**config.mk**
```make
export PLATFORM = asap7
export DESIGN_NAME = jk_cmd_sequencer
export DESIGN_NICKNAME = d
export VERILOG_FILES = /design/src/rtl/jk_cmd_sequencer.sv
export SDC_FILE = /design/constraint.sdc
export NUM_CORES = 1
export LEC_CHECK = 0
export BUFFER_PORTS_ARGS = -buffer_cell BUFx4_ASAP7_75t_R
export CAP_MARGIN = 40
export CORE_ASPECT_RATIO = 0.9
export CORE_UTILIZATION = 50
export CORNER = TC
export CTS_BUF_LIST = BUFx8_ASAP7_75t_R
export DETAILED_ROUTE_END_ITERATION = 7
export GPL_TIMING_DRIVEN = 0
export HOLD_SLACK_MARGIN = 12.0
export PLACE_DENSITY = 0.72
export SLEW_MARGIN = 10
export SYNTH_ARGS = -nofsm -noshare
export SYNTH_HDL_FRONTEND = slang
export SYNTH_SLANG_ARGS = --single-unit
```
**constraint.sdc**
```tcl
# times in ps, capacitances in fF
create_clock -name clk -period 250 [get_ports clk]
set_input_delay 25 -clock clk [delete_from_list [all_inputs] [get_ports clk]]
set_output_delay 25 -clock clk [all_outputs]
set_load 2 [all_outputs]
```
**src/rtl/jk_cmd_sequencer.sv**
```systemverilog
// Command sequencer for a downstream JK flip-flop: queues hold/reset/set/toggle
// commands, replays each as a one-cycle j/k pulse, and checks the fed-back q.
module jk_cmd_sequencer #(
    parameter int DEPTH = 4
) (
    input  logic       clk,
    input  logic       rst,
    input  logic       cmd_valid,
    input  logic [1:0] cmd,
    output logic       cmd_ready,
    output logic       j,
    output logic       k,
    input  logic       q_fb,
    output logic       exp_q,
    output logic       mismatch,
    output logic       busy,
    output logic [7:0] cmd_count
);

    localparam int PW = $clog2(DEPTH);
    localparam int CW = PW + 1;

    typedef enum logic [1:0] {
        S_IDLE  = 2'd0,
        S_DRIVE = 2'd1,
        S_CHECK = 2'd2
    } state_t;

    state_t        state_q, state_d;
    logic [1:0]    mem_q [DEPTH];
    logic [PW-1:0] wr_ptr_q, wr_ptr_d;
    logic [PW-1:0] rd_ptr_q, rd_ptr_d;
    logic [CW-1:0] count_q, count_d;
    logic [1:0]    cur_cmd_q, cur_cmd_d;
    logic          j_q, j_d;
    logic          k_q, k_d;
    logic          exp_state_q, exp_state_d;
    logic          mismatch_q, mismatch_d;
    logic [7:0]    cmd_count_q, cmd_count_d;

    logic full;
    logic empty;
    logic push;
    logic pop;

    assign full  = (count_q == CW'(DEPTH));
    assign empty = (count_q == '0);
    assign push  = cmd_valid && !full;
    assign pop   = (state_q == S_IDLE) && !empty;

    // Pointers wrap naturally because DEPTH is a power of two.
    always_comb begin
        wr_ptr_d = wr_ptr_q;
        rd_ptr_d = rd_ptr_q;
        count_d  = count_q;
        if (push) begin
            wr_ptr_d = wr_ptr_q + PW'(1);
        end
        if (pop) begin
            rd_ptr_d = rd_ptr_q + PW'(1);
        end
        case ({push, pop})
            2'b10:   count_d = count_q + CW'(1);
            2'b01:   count_d = count_q - CW'(1);
            default: count_d = count_q;
        endcase
    end

    always_comb begin
        state_d     = state_q;
        cur_cmd_d   = cur_cmd_q;
        j_d         = 1'b0;
        k_d         = 1'b0;
        exp_state_d = exp_state_q;
        mismatch_d  = mismatch_q;
        cmd_count_d = cmd_count_q;
        case (state_q)
            S_IDLE: begin
                if (!empty) begin
                    cur_cmd_d = mem_q[rd_ptr_q];
                    j_d       = mem_q[rd_ptr_q][1];
                    k_d       = mem_q[rd_ptr_q][0];
                    state_d   = S_DRIVE;
                end
            end
            S_DRIVE: begin
                case (cur_cmd_q)
                    2'b01:   exp_state_d = 1'b0;
                    2'b10:   exp_state_d = 1'b1;
                    2'b11:   exp_state_d = ~exp_state_q;
                    default: exp_state_d = exp_state_q;
                endcase
                state_d = S_CHECK;
            end
            S_CHECK: begin
                // Resync on a fault so a single upset does not cascade.
                if (q_fb != exp_state_q) begin
                    mismatch_d  = 1'b1;
                    exp_state_d = q_fb;
                end
                cmd_count_d = cmd_count_q + 8'd1;
                state_d     = S_IDLE;
            end
            default: state_d = S_IDLE;
        endcase
    end

    always_ff @(posedge clk or posedge rst) begin
        if (rst) begin
            state_q     <= S_IDLE;
            wr_ptr_q    <= '0;
            rd_ptr_q    <= '0;
            count_q     <= '0;
            j_q         <= 1'b0;
            k_q         <= 1'b0;
            exp_state_q <= 1'b0;
            mismatch_q  <= 1'b0;
            cmd_count_q <= 8'd0;
        end else begin
            state_q     <= state_d;
            wr_ptr_q    <= wr_ptr_d;
            rd_ptr_q    <= rd_ptr_d;
            count_q     <= count_d;
            j_q         <= j_d;
            k_q         <= k_d;
            exp_state_q <= exp_state_d;
            mismatch_q  <= mismatch_d;
            cmd_count_q <= cmd_count_d;
        end
    end

    always_ff @(posedge clk) begin
        if (push) begin
            mem_q[wr_ptr_q] <= cmd;
        end
        cur_cmd_q <= cur_cmd_d;
    end

    assign cmd_ready = !full;
    assign j         = j_q;
    assign k         = k_q;
    assign exp_q     = exp_state_q;
    assign mismatch  = mismatch_q;
    assign busy      = !empty || (state_q != S_IDLE);
    assign cmd_count = cmd_count_q;

    a_single_pulse: assert property (@(posedge clk) disable iff (rst)
        (j_q || k_q) |=> !(j_q || k_q));
    a_count_bound: assert property (@(posedge clk) disable iff (rst)
        count_q <= CW'(DEPTH));

endmodule

```
==> flow_metrics.env, run 1 <==
export IMPL_status="complete, no violations"
export IMPL_dr_wl_m4_um=29
export IMPL_synth_seq_cells=31
export IMPL_rows=23
export IMPL_synth_xor_area_share=0.0883
export IMPL_grt_max_degree=22
export IMPL_gp_congestion=0.509
export IMPL_fillers=221
export IMPL_cts_resized=0
export IMPL_syn_avg_cell_area_um2=0.141
export IMPL_netlist_instances=158
export IMPL_critPathArrivalTime_ps=268
export IMPL_numCtsBuffers=5
export IMPL_initial_utilization=0.515
export IMPL_worstHoldPathType="input port to async pin"
export IMPL_track_usage=0.0658
export IMPL_slew_headroom=0.441
export IMPL_finClkSkew_ps=1.94
export IMPL_drive_above_1_share=0.341
export IMPL_grt_pass1_vias=1355
export IMPL_synth_comb_area_leader="simple AND/OR/NAND/NOR gates"
export IMPL_synth_area_leaders="DFFASRHQNx1, DFFHQNx1, AO21x1, INVx1, XNOR2x2"
export IMPL_hold_viol_final=0
export IMPL_rsz0062_at_grt="no"
export IMPL_fin_cells=254
export IMPL_final_cell_mix="INVx1, DFFASRHQNx1, TIEHIx1, BUFx4, AO21x1"
export IMPL_drtIter0Drc=23
export IMPL_die_w_um=9.04
export IMPL_maxCapViolations=0
export IMPL_num_vias=1487
export IMPL_clk_latency_ps=47
export IMPL_rr_startpoint="cmd_count[3]"
export IMPL_dp_cells=243
export IMPL_cts_tree="done"
export IMPL_irDropWorstVdd_v=0.00991
export IMPL_crit_start="cmd_count[3]"
export IMPL_synthToLayoutAreaGrowth_pct=25.6
export IMPL_wl_per_cell_um=1.40
export IMPL_leakagePower_nw=20.8
export IMPL_timing_hold_ws_ps=27.1
export IMPL_first_pass_iters=2
export IMPL_yosysWarnings=1
export IMPL_synth_fa_ha_area_frac=0
export IMPL_synth_compound_area_frac=0.139
export IMPL_worstMarginPinSlew_ps=179
export IMPL_m3_length_um=175
export IMPL_wl_m2_um=137
export IMPL_post_place_ws_ps=5.26
export IMPL_final_common_cell="INVx1"
export IMPL_rrSetupSlack_ps=10
export IMPL_cp_data_required_time_ps=279
export IMPL_die_h_um=8.33
export IMPL_startpoint_type="flip-flop"
export IMPL_yosys_area_share_simple=0.203
export IMPL_critical_path_peak_fanout=5
export IMPL_finalWorstPathRequiredPeriod_ps=240
export IMPL_io_buffers=19
export IMPL_drc=0
export IMPL_layout_setup_ws_ps=10.3
export IMPL_synth_top_area_cell="DFFASRHQNx1"
export IMPL_clk_pin_slew_worst_paths_ps=14
export IMPL_antenna_cells=0
export IMPL_r2r_end="cmd_count[7]"
export IMPL_cp_end_kind="flip-flop"
export IMPL_finalSetupTns_ps=0
export IMPL_fin_nets=213
export IMPL_clockBufferDepth=2
export IMPL_finalSetupViolCount=0
export IMPL_grt_pass1_wl_um=607
export IMPL_dieArea_um2=75.3
export IMPL_fmax_ghz=4.17
export IMPL_core_area_um2=43.3
export IMPL_h_tree_depth=2
export IMPL_ant_nets=0
export IMPL_grt_overflow=0
export IMPL_pwr_density_cell_nw_per_um2=30500
export IMPL_critPathKind="flip-flop to flip-flop"
export IMPL_via_per_inst=5.85
export IMPL_pin_count=20
export IMPL_root_buffer="BUFx8"
export IMPL_final_max_slew_violation_count=0
export IMPL_routed_wl_um=356
export IMPL_dp_hpwl_um=267
export IMPL_cts_sinks=31
export IMPL_syn_area_um2=22.3
export IMPL_fin_crit_sh=0.959
export IMPL_rr_worst_depth=4
export IMPL_yosysUniqueCellTypes=26
export IMPL_synth_seq_area_share=0.488
export IMPL_yosysTopAreaCellShare=0.357
export IMPL_power_total_mw=0.854
-- layout make-up --
cell class	instances	area, um2	share of cell area
clock inverter	1	0.0437	0.00156
inverter	28	1.28	0.0458
sequential	31	10.9	0.388
buffer	6	0.481	0.0172
tap	46	1.34	0.0479
tie	21	0.919	0.0328
multi-input combinational	92	9.61	0.343
clock buffer	7	1.22	0.0437
timing repair buffer	22	2.23	0.0796
-- metrics by stage --
step	area (um2)	util
detailed placement	26.4	0.611
CTS	27.9	0.644
floorplan	23.2	-
global route	28.0	0.647
global placement	26.4	0.611
finish	28.0	0.647
-- layer usage --
layer / track usage / part of all wire / vias up
M3: 0.124 / 0.49 / 72
M1: - / - / 579
M5: 0.0270 / 0.039 / 0
M6: 0 / 0 / 0
M2: 0.143 / 0.38 / 821
M7: 0 / 0 / -
M4: 0.0314 / 0.081 / 15
-- cells by family after synthesis --
kind of cell / after synthesis
other: 1
buffers and inverters: 34
flip-flops: 31
AO/OA/AOI/OAI: 31
AND/OR/NAND/NOR: 49
XOR/XNOR: 12
-- registers in the layout, summed over array words and instances (netlist names) --
| name | count |
|---|---|
| exp_q | 1 |
| state_q | 2 |
| mem_q | 8 |
| k | 1 |
| wr_ptr_q | 2 |
| count_q | 3 |
| cmd_count | 8 |
| mismatch | 1 |
| rd_ptr_q | 2 |
| cur_cmd_q | 2 |
| j | 1 |
-- critical path, stage by stage (launching register included) --
cell	delay, ps
DFFASRHQNx1	76
OR4x1	44
OR5x2	61
NOR2x1	17
XNOR2x1	24
-- what timing repair did --
item	in CTS	in global routing
hold endpoints to repair	4	0
hold buffers	2	0
setup endpoints to repair	0	2
setup buffers	0	1
-- how the worst max path moves through the flow --
| stage | endpoint | slack [ps] |
|---|---|---|
| after CTS | busy | 3 |
| after global routing | cmd_count[7] | 5 |
| after floorplan | cmd_count[7] | 15 |
| after global placement | cmd_count[7] | 6 |
| final | cmd_count[7] | 10 |
| after detailed placement | cmd_count[7] | 5 |
-- power breakdown --
group	switching (mW)	internal (mW)	total, mW
Clock	0.0510	0.0951	0.146
Sequential	0.0460	0.244	0.290
Combinational	0.196	0.222	0.418
Total	0.293	0.561	0.854
-- synth_stat cells --
| cell type | count |
|---|---|
| OAI21x1 | 3 |
| NAND2x1 | 12 |
| INVx1 | 26 |
| INVx2 | 1 |
| DFFHQNx1 | 10 |
| OR2x2 | 2 |
| AND2x2 | 7 |
| XOR2x2 | 2 |
| NOR2x1 | 7 |
| NAND3x1 | 1 |
| OA211x2 | 7 |
| OA21x2 | 7 |
| TIEHIx1 | 1 |
| XNOR2x1 | 3 |
| AO21x1 | 14 |
| OR3x1 | 6 |
| BUFx3 | 3 |
| OR4x2 | 1 |
| BUFx2 | 3 |
| AND4x1 | 4 |
| OR5x2 | 1 |
| AND3x1 | 5 |
| OR4x1 | 3 |
| INVx4 | 1 |
| DFFASRHQNx1 | 21 |
| XNOR2x2 | 7 |
No activity file was read; power rests on OpenSTA's default activity.
==> inputs of run 2 (changes only) <==
--- a/config.mk
+++ b/config.mk
@@ -14,3 +14,2 @@
 export DETAILED_ROUTE_END_ITERATION = 7
-export GPL_TIMING_DRIVEN = 0
 export HOLD_SLACK_MARGIN = 12.0
==> constraint.sdc (replaced) <==
# times in ps, capacitances in fF
create_clock -name clk -period 250 [get_ports clk]
set_input_delay 12.5 -clock clk [delete_from_list [all_inputs] [get_ports clk]]
set_output_delay 12.5 -clock clk [all_outputs]
set_load 2 [all_outputs]
==> run 2 against run 1 <==
- routed wire length up 1.4%
- sequential power up 8.6%
- first-iteration DRC count is 8.7% lower
- via count grew 0.47%
- power fell by 3.2%
- sequential cell count unchanged
- cell area is 1.3% lower
- clock power fell by 18%
- critical path type unchanged
- global-route usage about the same
- core utilization is 0.84 points lower
- non-clock buffer count down 1
- worst hold slack worse by 12 ps
==> flow_metrics.env, run 2 (synthesized netlist as in run 1, its figures left out) <==
export IMPL_cp_data_required_time_ps=278
export IMPL_final_cell_mix="INVx1, DFFASRHQNx1, TIEHIx1, BUFx4, AO21x1"
export IMPL_startpoint_type="flip-flop"
export IMPL_irDropWorstVdd_v=0.00921
export IMPL_utilization=0.639
export IMPL_rsz0062_at_grt="no"
export IMPL_finClkSkew_ps=1.97
export IMPL_initial_utilization=0.515
export IMPL_routed_wl_um=361
export IMPL_core_area_um2=43.3
export IMPL_via_per_inst=5.91
export IMPL_maxCapViolations=0
export IMPL_drive_above_1_share=0.329
export IMPL_cts_sinks=31
export IMPL_fin_nets=212
export IMPL_numCtsBuffers=5
export IMPL_first_pass_iters=2
export IMPL_wl_per_cell_um=1.43
export IMPL_cp_slowest_stage_delay_ps=67
export IMPL_m3_length_um=178
export IMPL_cts_tree="done"
export IMPL_worstMarginPinSlew_ps=174
export IMPL_grt_pass1_wl_um=619
export IMPL_pwr_density_cell_nw_per_um2=29900
export IMPL_h_tree_depth=2
export IMPL_io_buffers=19
export IMPL_fmax_ghz=4.35
export IMPL_clk_latency_ps=46
export IMPL_slowest_stage="DFFASRHQNx1"
export IMPL_final_common_cell="INVx1"
export IMPL_dp_cells=243
export IMPL_finalSetupTns_ps=0
export IMPL_hold_viol_final=0
export IMPL_antenna_cells=0
export IMPL_status="complete, no violations"
export IMPL_drc=0
export IMPL_fin_crit_sh=0.920
export IMPL_ant_nets=0
export IMPL_num_vias=1494
export IMPL_grt_overflow=0
export IMPL_die_h_um=8.33
export IMPL_cp_cell_sequence="OR4x1 > OR5x2 > NOR2x1 > XNOR2x1"
export IMPL_worstHoldPathType="input port to async pin"
export IMPL_critical_path_peak_fanout=3
export IMPL_slew_headroom=0.457
export IMPL_clk_pin_slew_worst_paths_ps=13
export IMPL_rows=23
export IMPL_synthToLayoutAreaGrowth_pct=24.0
export IMPL_fin_cells=253
export IMPL_cp_end_kind="flip-flop"
export IMPL_leakagePower_nw=20.2
export IMPL_drtIter0Drc=21
export IMPL_wl_m2_um=138
export IMPL_cts_resized=0
export IMPL_dp_hpwl_um=279
export IMPL_clockBufferDepth=2
export IMPL_grt_max_degree=22
export IMPL_dieArea_um2=75.3
export IMPL_finalWorstPathRequiredPeriod_ps=230
export IMPL_finalSetupViolCount=0
export IMPL_pin_count=20
export IMPL_worstPathBufferInverterCount=0
export IMPL_critPathArrivalTime_ps=258
export IMPL_root_buffer="BUFx8"
export IMPL_gp_congestion=0.541
export IMPL_grt_pass1_vias=1470
export IMPL_track_usage=0.0659
export IMPL_die_w_um=9.04
export IMPL_dr_wl_m4_um=34
export IMPL_critPathKind="flip-flop to flip-flop"
export IMPL_cp_top_family="simple AND/OR/NAND/NOR gates"
export IMPL_final_max_slew_violation_count=0
## run 2: cell count changes in the layout (fill, tap and decap cells not counted), sizes merged
| cell | previous run | this run |
|---|---|---|
| INV | 29 | 31 |
| BUF | 35 | 32 |
## run 2: area by class of cell
type / instances / area, um2
multi-input combinational: 92 / 9.61
clock buffer: 5 / 0.875
tie: 21 / 0.919
tap: 46 / 1.34
clock inverter: 3 / 0.131
sequential: 31 / 10.9
inverter: 28 / 1.28
fill: 210 / 15.6
timing repair buffer: 27 / 2.61
## run 2: where the power goes
| part | total, mW | internal (mW) | switching, mW |
|---|---|---|---|
| clock network | 0.119 | 0.0699 | 0.0490 |
| logic | 0.393 | 0.220 | 0.173 |
| registers | 0.315 | 0.244 | 0.0708 |
## run 2: what timing repair did
action,CTS,global route
setup buffers,0,0
endpoints found under the hold margin,6,0
hold buffers,2,0
## run 2: final timing paths
| path | depth (start not counted) | startpoint | to | slack [ps] |
|---|---|---|---|---|
| worst max register to register | 4 | cmd_count[4] | cmd_count[7] | 20 |
| min in group clk | 3 | cmd[1] | mem_q[3][1] | 16 |
| worst min register to register | 1 | mismatch | mismatch | 56 |
| worst max-delay path | 4 | cmd_count[4] | cmd_count[7] | 20 |
| max in group asynchronous | 2 | rst | k | 204 |
| worst min-delay path | 2 | rst | count_q[1] | 15 |
## run 2: stage by stage
step / total power [mW] / worst slack (ps) / instance area (um2) / hold slack, ps
final: 0.827 / 20.0 / 27.6 / 14.9
after CTS: 0.830 / 20.9 / 27.6 / 15.5
after floorplan: 0.632 / 14.6 / 23.2 / 20.7
after global routing: 0.856 / 16.3 / 27.6 / 15.4
after detailed placement: 0.709 / 17.1 / 26.5 / 48.3
after global placement: 0.701 / 21.8 / 26.5 / 48.3
## run 2: per-layer routing
metal	vias to the layer above	global-route usage	part of all wire
M4	16	0.0286	0.094
M6	0	0	0
M2	823	0.141	0.38
M3	79	0.132	0.49
M7	-	0	0
M5	0	0.0211	0.025
M1	576	-	-
==> inputs of run 3 (changes only) <==
REMOVE_ABC_BUFFERS = 1   (was unset)
==> run 3 against run 2 <==
- largest cell class unchanged
- non-clock buffer count grew 1
- largest power group unchanged
- sequential share of layout area fell by 0.19 points
- clock power increased by 3%
- sequential cell count stayed put
- die area did not move
==> flow_metrics.env, run 3 (synthesized netlist as in run 1, its figures left out) <==
export IMPL_status="complete, no violations"
export IMPL_grt_pass1_wl_um=603
export IMPL_h_tree_depth=2
export IMPL_drive_above_1_share=0.346
export IMPL_die_w_um=9.04
export IMPL_clk_pin_slew_worst_paths_ps=14
export IMPL_critPathArrivalTime_ps=259
export IMPL_ant_nets=0
export IMPL_rr_startpoint="state_q[0]"
export IMPL_gp_congestion=0.554
export IMPL_root_buffer="BUFx8"
export IMPL_numCtsBuffers=5
export IMPL_rr_worst_depth=4
export IMPL_clk_latency_ps=46
export IMPL_worstHoldPathType="input port to async pin"
export IMPL_worstMarginPinSlew_ps=180
export IMPL_clockBufferDepth=2
export IMPL_final_cell_mix="INVx1, DFFASRHQNx1, TIEHIx1, BUFx4, AO21x1"
export IMPL_cts_tree="done"
export IMPL_cts_setup_buffers=0
export IMPL_initial_utilization=0.515
export IMPL_drtIter0Drc=21
export IMPL_num_vias=1471
export IMPL_design_area_um2=27.8
export IMPL_via_per_inst=5.79
export IMPL_rsz0062_at_grt="no"
export IMPL_cp_top_family="flip-flops"
export IMPL_rrSetupSlack_ps=21
export IMPL_utilization=0.642
export IMPL_core_area_um2=43.3
export IMPL_worstPathBufferInverterCount=0
export IMPL_critPathKind="flip-flop to flip-flop"
export IMPL_fin_crit_sh=0.917
export IMPL_dp_hpwl_um=287
export IMPL_fmax_ghz=4.36
export IMPL_leakagePower_nw=20.4
export IMPL_track_usage=0.0643
export IMPL_pwr_density_cell_nw_per_um2=30100
export IMPL_startpoint_type="flip-flop"
export IMPL_r2r_end="count_q[0]"
export IMPL_cts_sinks=31
export IMPL_drc=0
export IMPL_finalWorstPathRequiredPeriod_ps=229
export IMPL_final_max_slew_violation_count=0
export IMPL_dieArea_um2=75.3
export IMPL_rows=23
export IMPL_grt_overflow=0
export IMPL_finalSetupTns_ps=0
export IMPL_grt_pass1_vias=1388
export IMPL_io_buffers=19
export IMPL_finClkSkew_ps=1.74
export IMPL_final_common_cell="INVx1"
export IMPL_irDropWorstVdd_v=0.00997
export IMPL_timing_hold_ws_ps=16.4
export IMPL_hold_viol_final=0
export IMPL_synthToLayoutAreaGrowth_pct=24.6
export IMPL_pin_count=20
export IMPL_cts_resized=0
export IMPL_critical_path_peak_fanout=5
export IMPL_cp_slowest_stage_delay_ps=78
export IMPL_cp_end_kind="flip-flop"
export IMPL_grt_max_degree=22
export IMPL_maxCapViolations=0
export IMPL_slowest_stage="DFFASRHQNx1"
export IMPL_first_pass_iters=4
export IMPL_slew_headroom=0.437
export IMPL_routed_wl_um=364
export IMPL_fin_nets=213
export IMPL_cp_cell_sequence="AND2x2 > OA211x2 > AO21x1 > XOR2x2"
export IMPL_fillers=210
export IMPL_cp_data_required_time_ps=280
export IMPL_finalSetupViolCount=0
export IMPL_wl_per_cell_um=1.43
export IMPL_die_h_um=8.33
export IMPL_placedInstanceArea_um2=26.6
export IMPL_antenna_cells=0
[run 3: metal layers]
metal  wire length (um)  GRT usage  vias up  part of all wire
M1                    -          -      578                 -
M2                  140      0.141      799              0.38
M3                  184      0.129       79              0.51
M4                   31     0.0264       15             0.085
M5                    8     0.0188        0             0.022
M6                    0          0        0                 0
M7                    0          0        -                 0
[run 3: cell type report]
cell class | instances | area [um2] | area share
Clock inverter | 3 | 0.175 | 0.00630
Timing Repair Buffer | 28 | 2.70 | 0.0971
Multi-Input combinational cell | 92 | 9.61 | 0.346
Inverter | 28 | 1.28 | 0.0462
Clock buffer | 5 | 0.875 | 0.0315
Tap cell | 46 | 1.34 | 0.0483
Sequential cell | 31 | 10.9 | 0.392
Tie cell | 21 | 0.919 | 0.0331
[run 3: per-stage QoR]
stage | power [mW] | worst slack [ps] | std cells
6_report | 0.835 | 20.8 | 254
5_1_grt | 0.864 | 16.2 | 254
3_5_place_dp | 0.714 | 18.7 | 244
2_1_floorplan | 0.615 | 14.5 | 172
4_1_cts | 0.838 | 21.3 | 254
3_3_place_gp | 0.704 | 23.5 | 244
[run 3: where the power goes]
part | internal (mW) | switching [mW]
Sequential | 0.244 | 0.0647
Clock | 0.0708 | 0.0519
Combinational | 0.223 | 0.181
[run 3: worst register-to-register path: stages, from the launching register on]
cell,delay [ps]
DFFASRHQNx1,78
AND2x2,39
OA211x2,38
AO21x1,24
XOR2x2,33
[run 3: worst max path at each step]
stage | cells past startpoint | to | startpoint | slack (ps)
2_1_floorplan | 4 | cmd_count[7] | cmd_count[3] | 15
3_3_place_gp | 4 | cmd_count[7] | cmd_count[4] | 23
3_5_place_dp | 4 | cmd_count[7] | cmd_count[4] | 19
4_1_cts | 4 | count_q[0] | state_q[0] | 21
5_1_grt | 4 | count_q[0] | state_q[0] | 16
6_report | 4 | count_q[0] | state_q[0] | 21
[run 3: timing repair]
item,CTS,global route
setup endpoints to repair,0,0
hold buffers,2,0
hold endpoints to repair,6,0
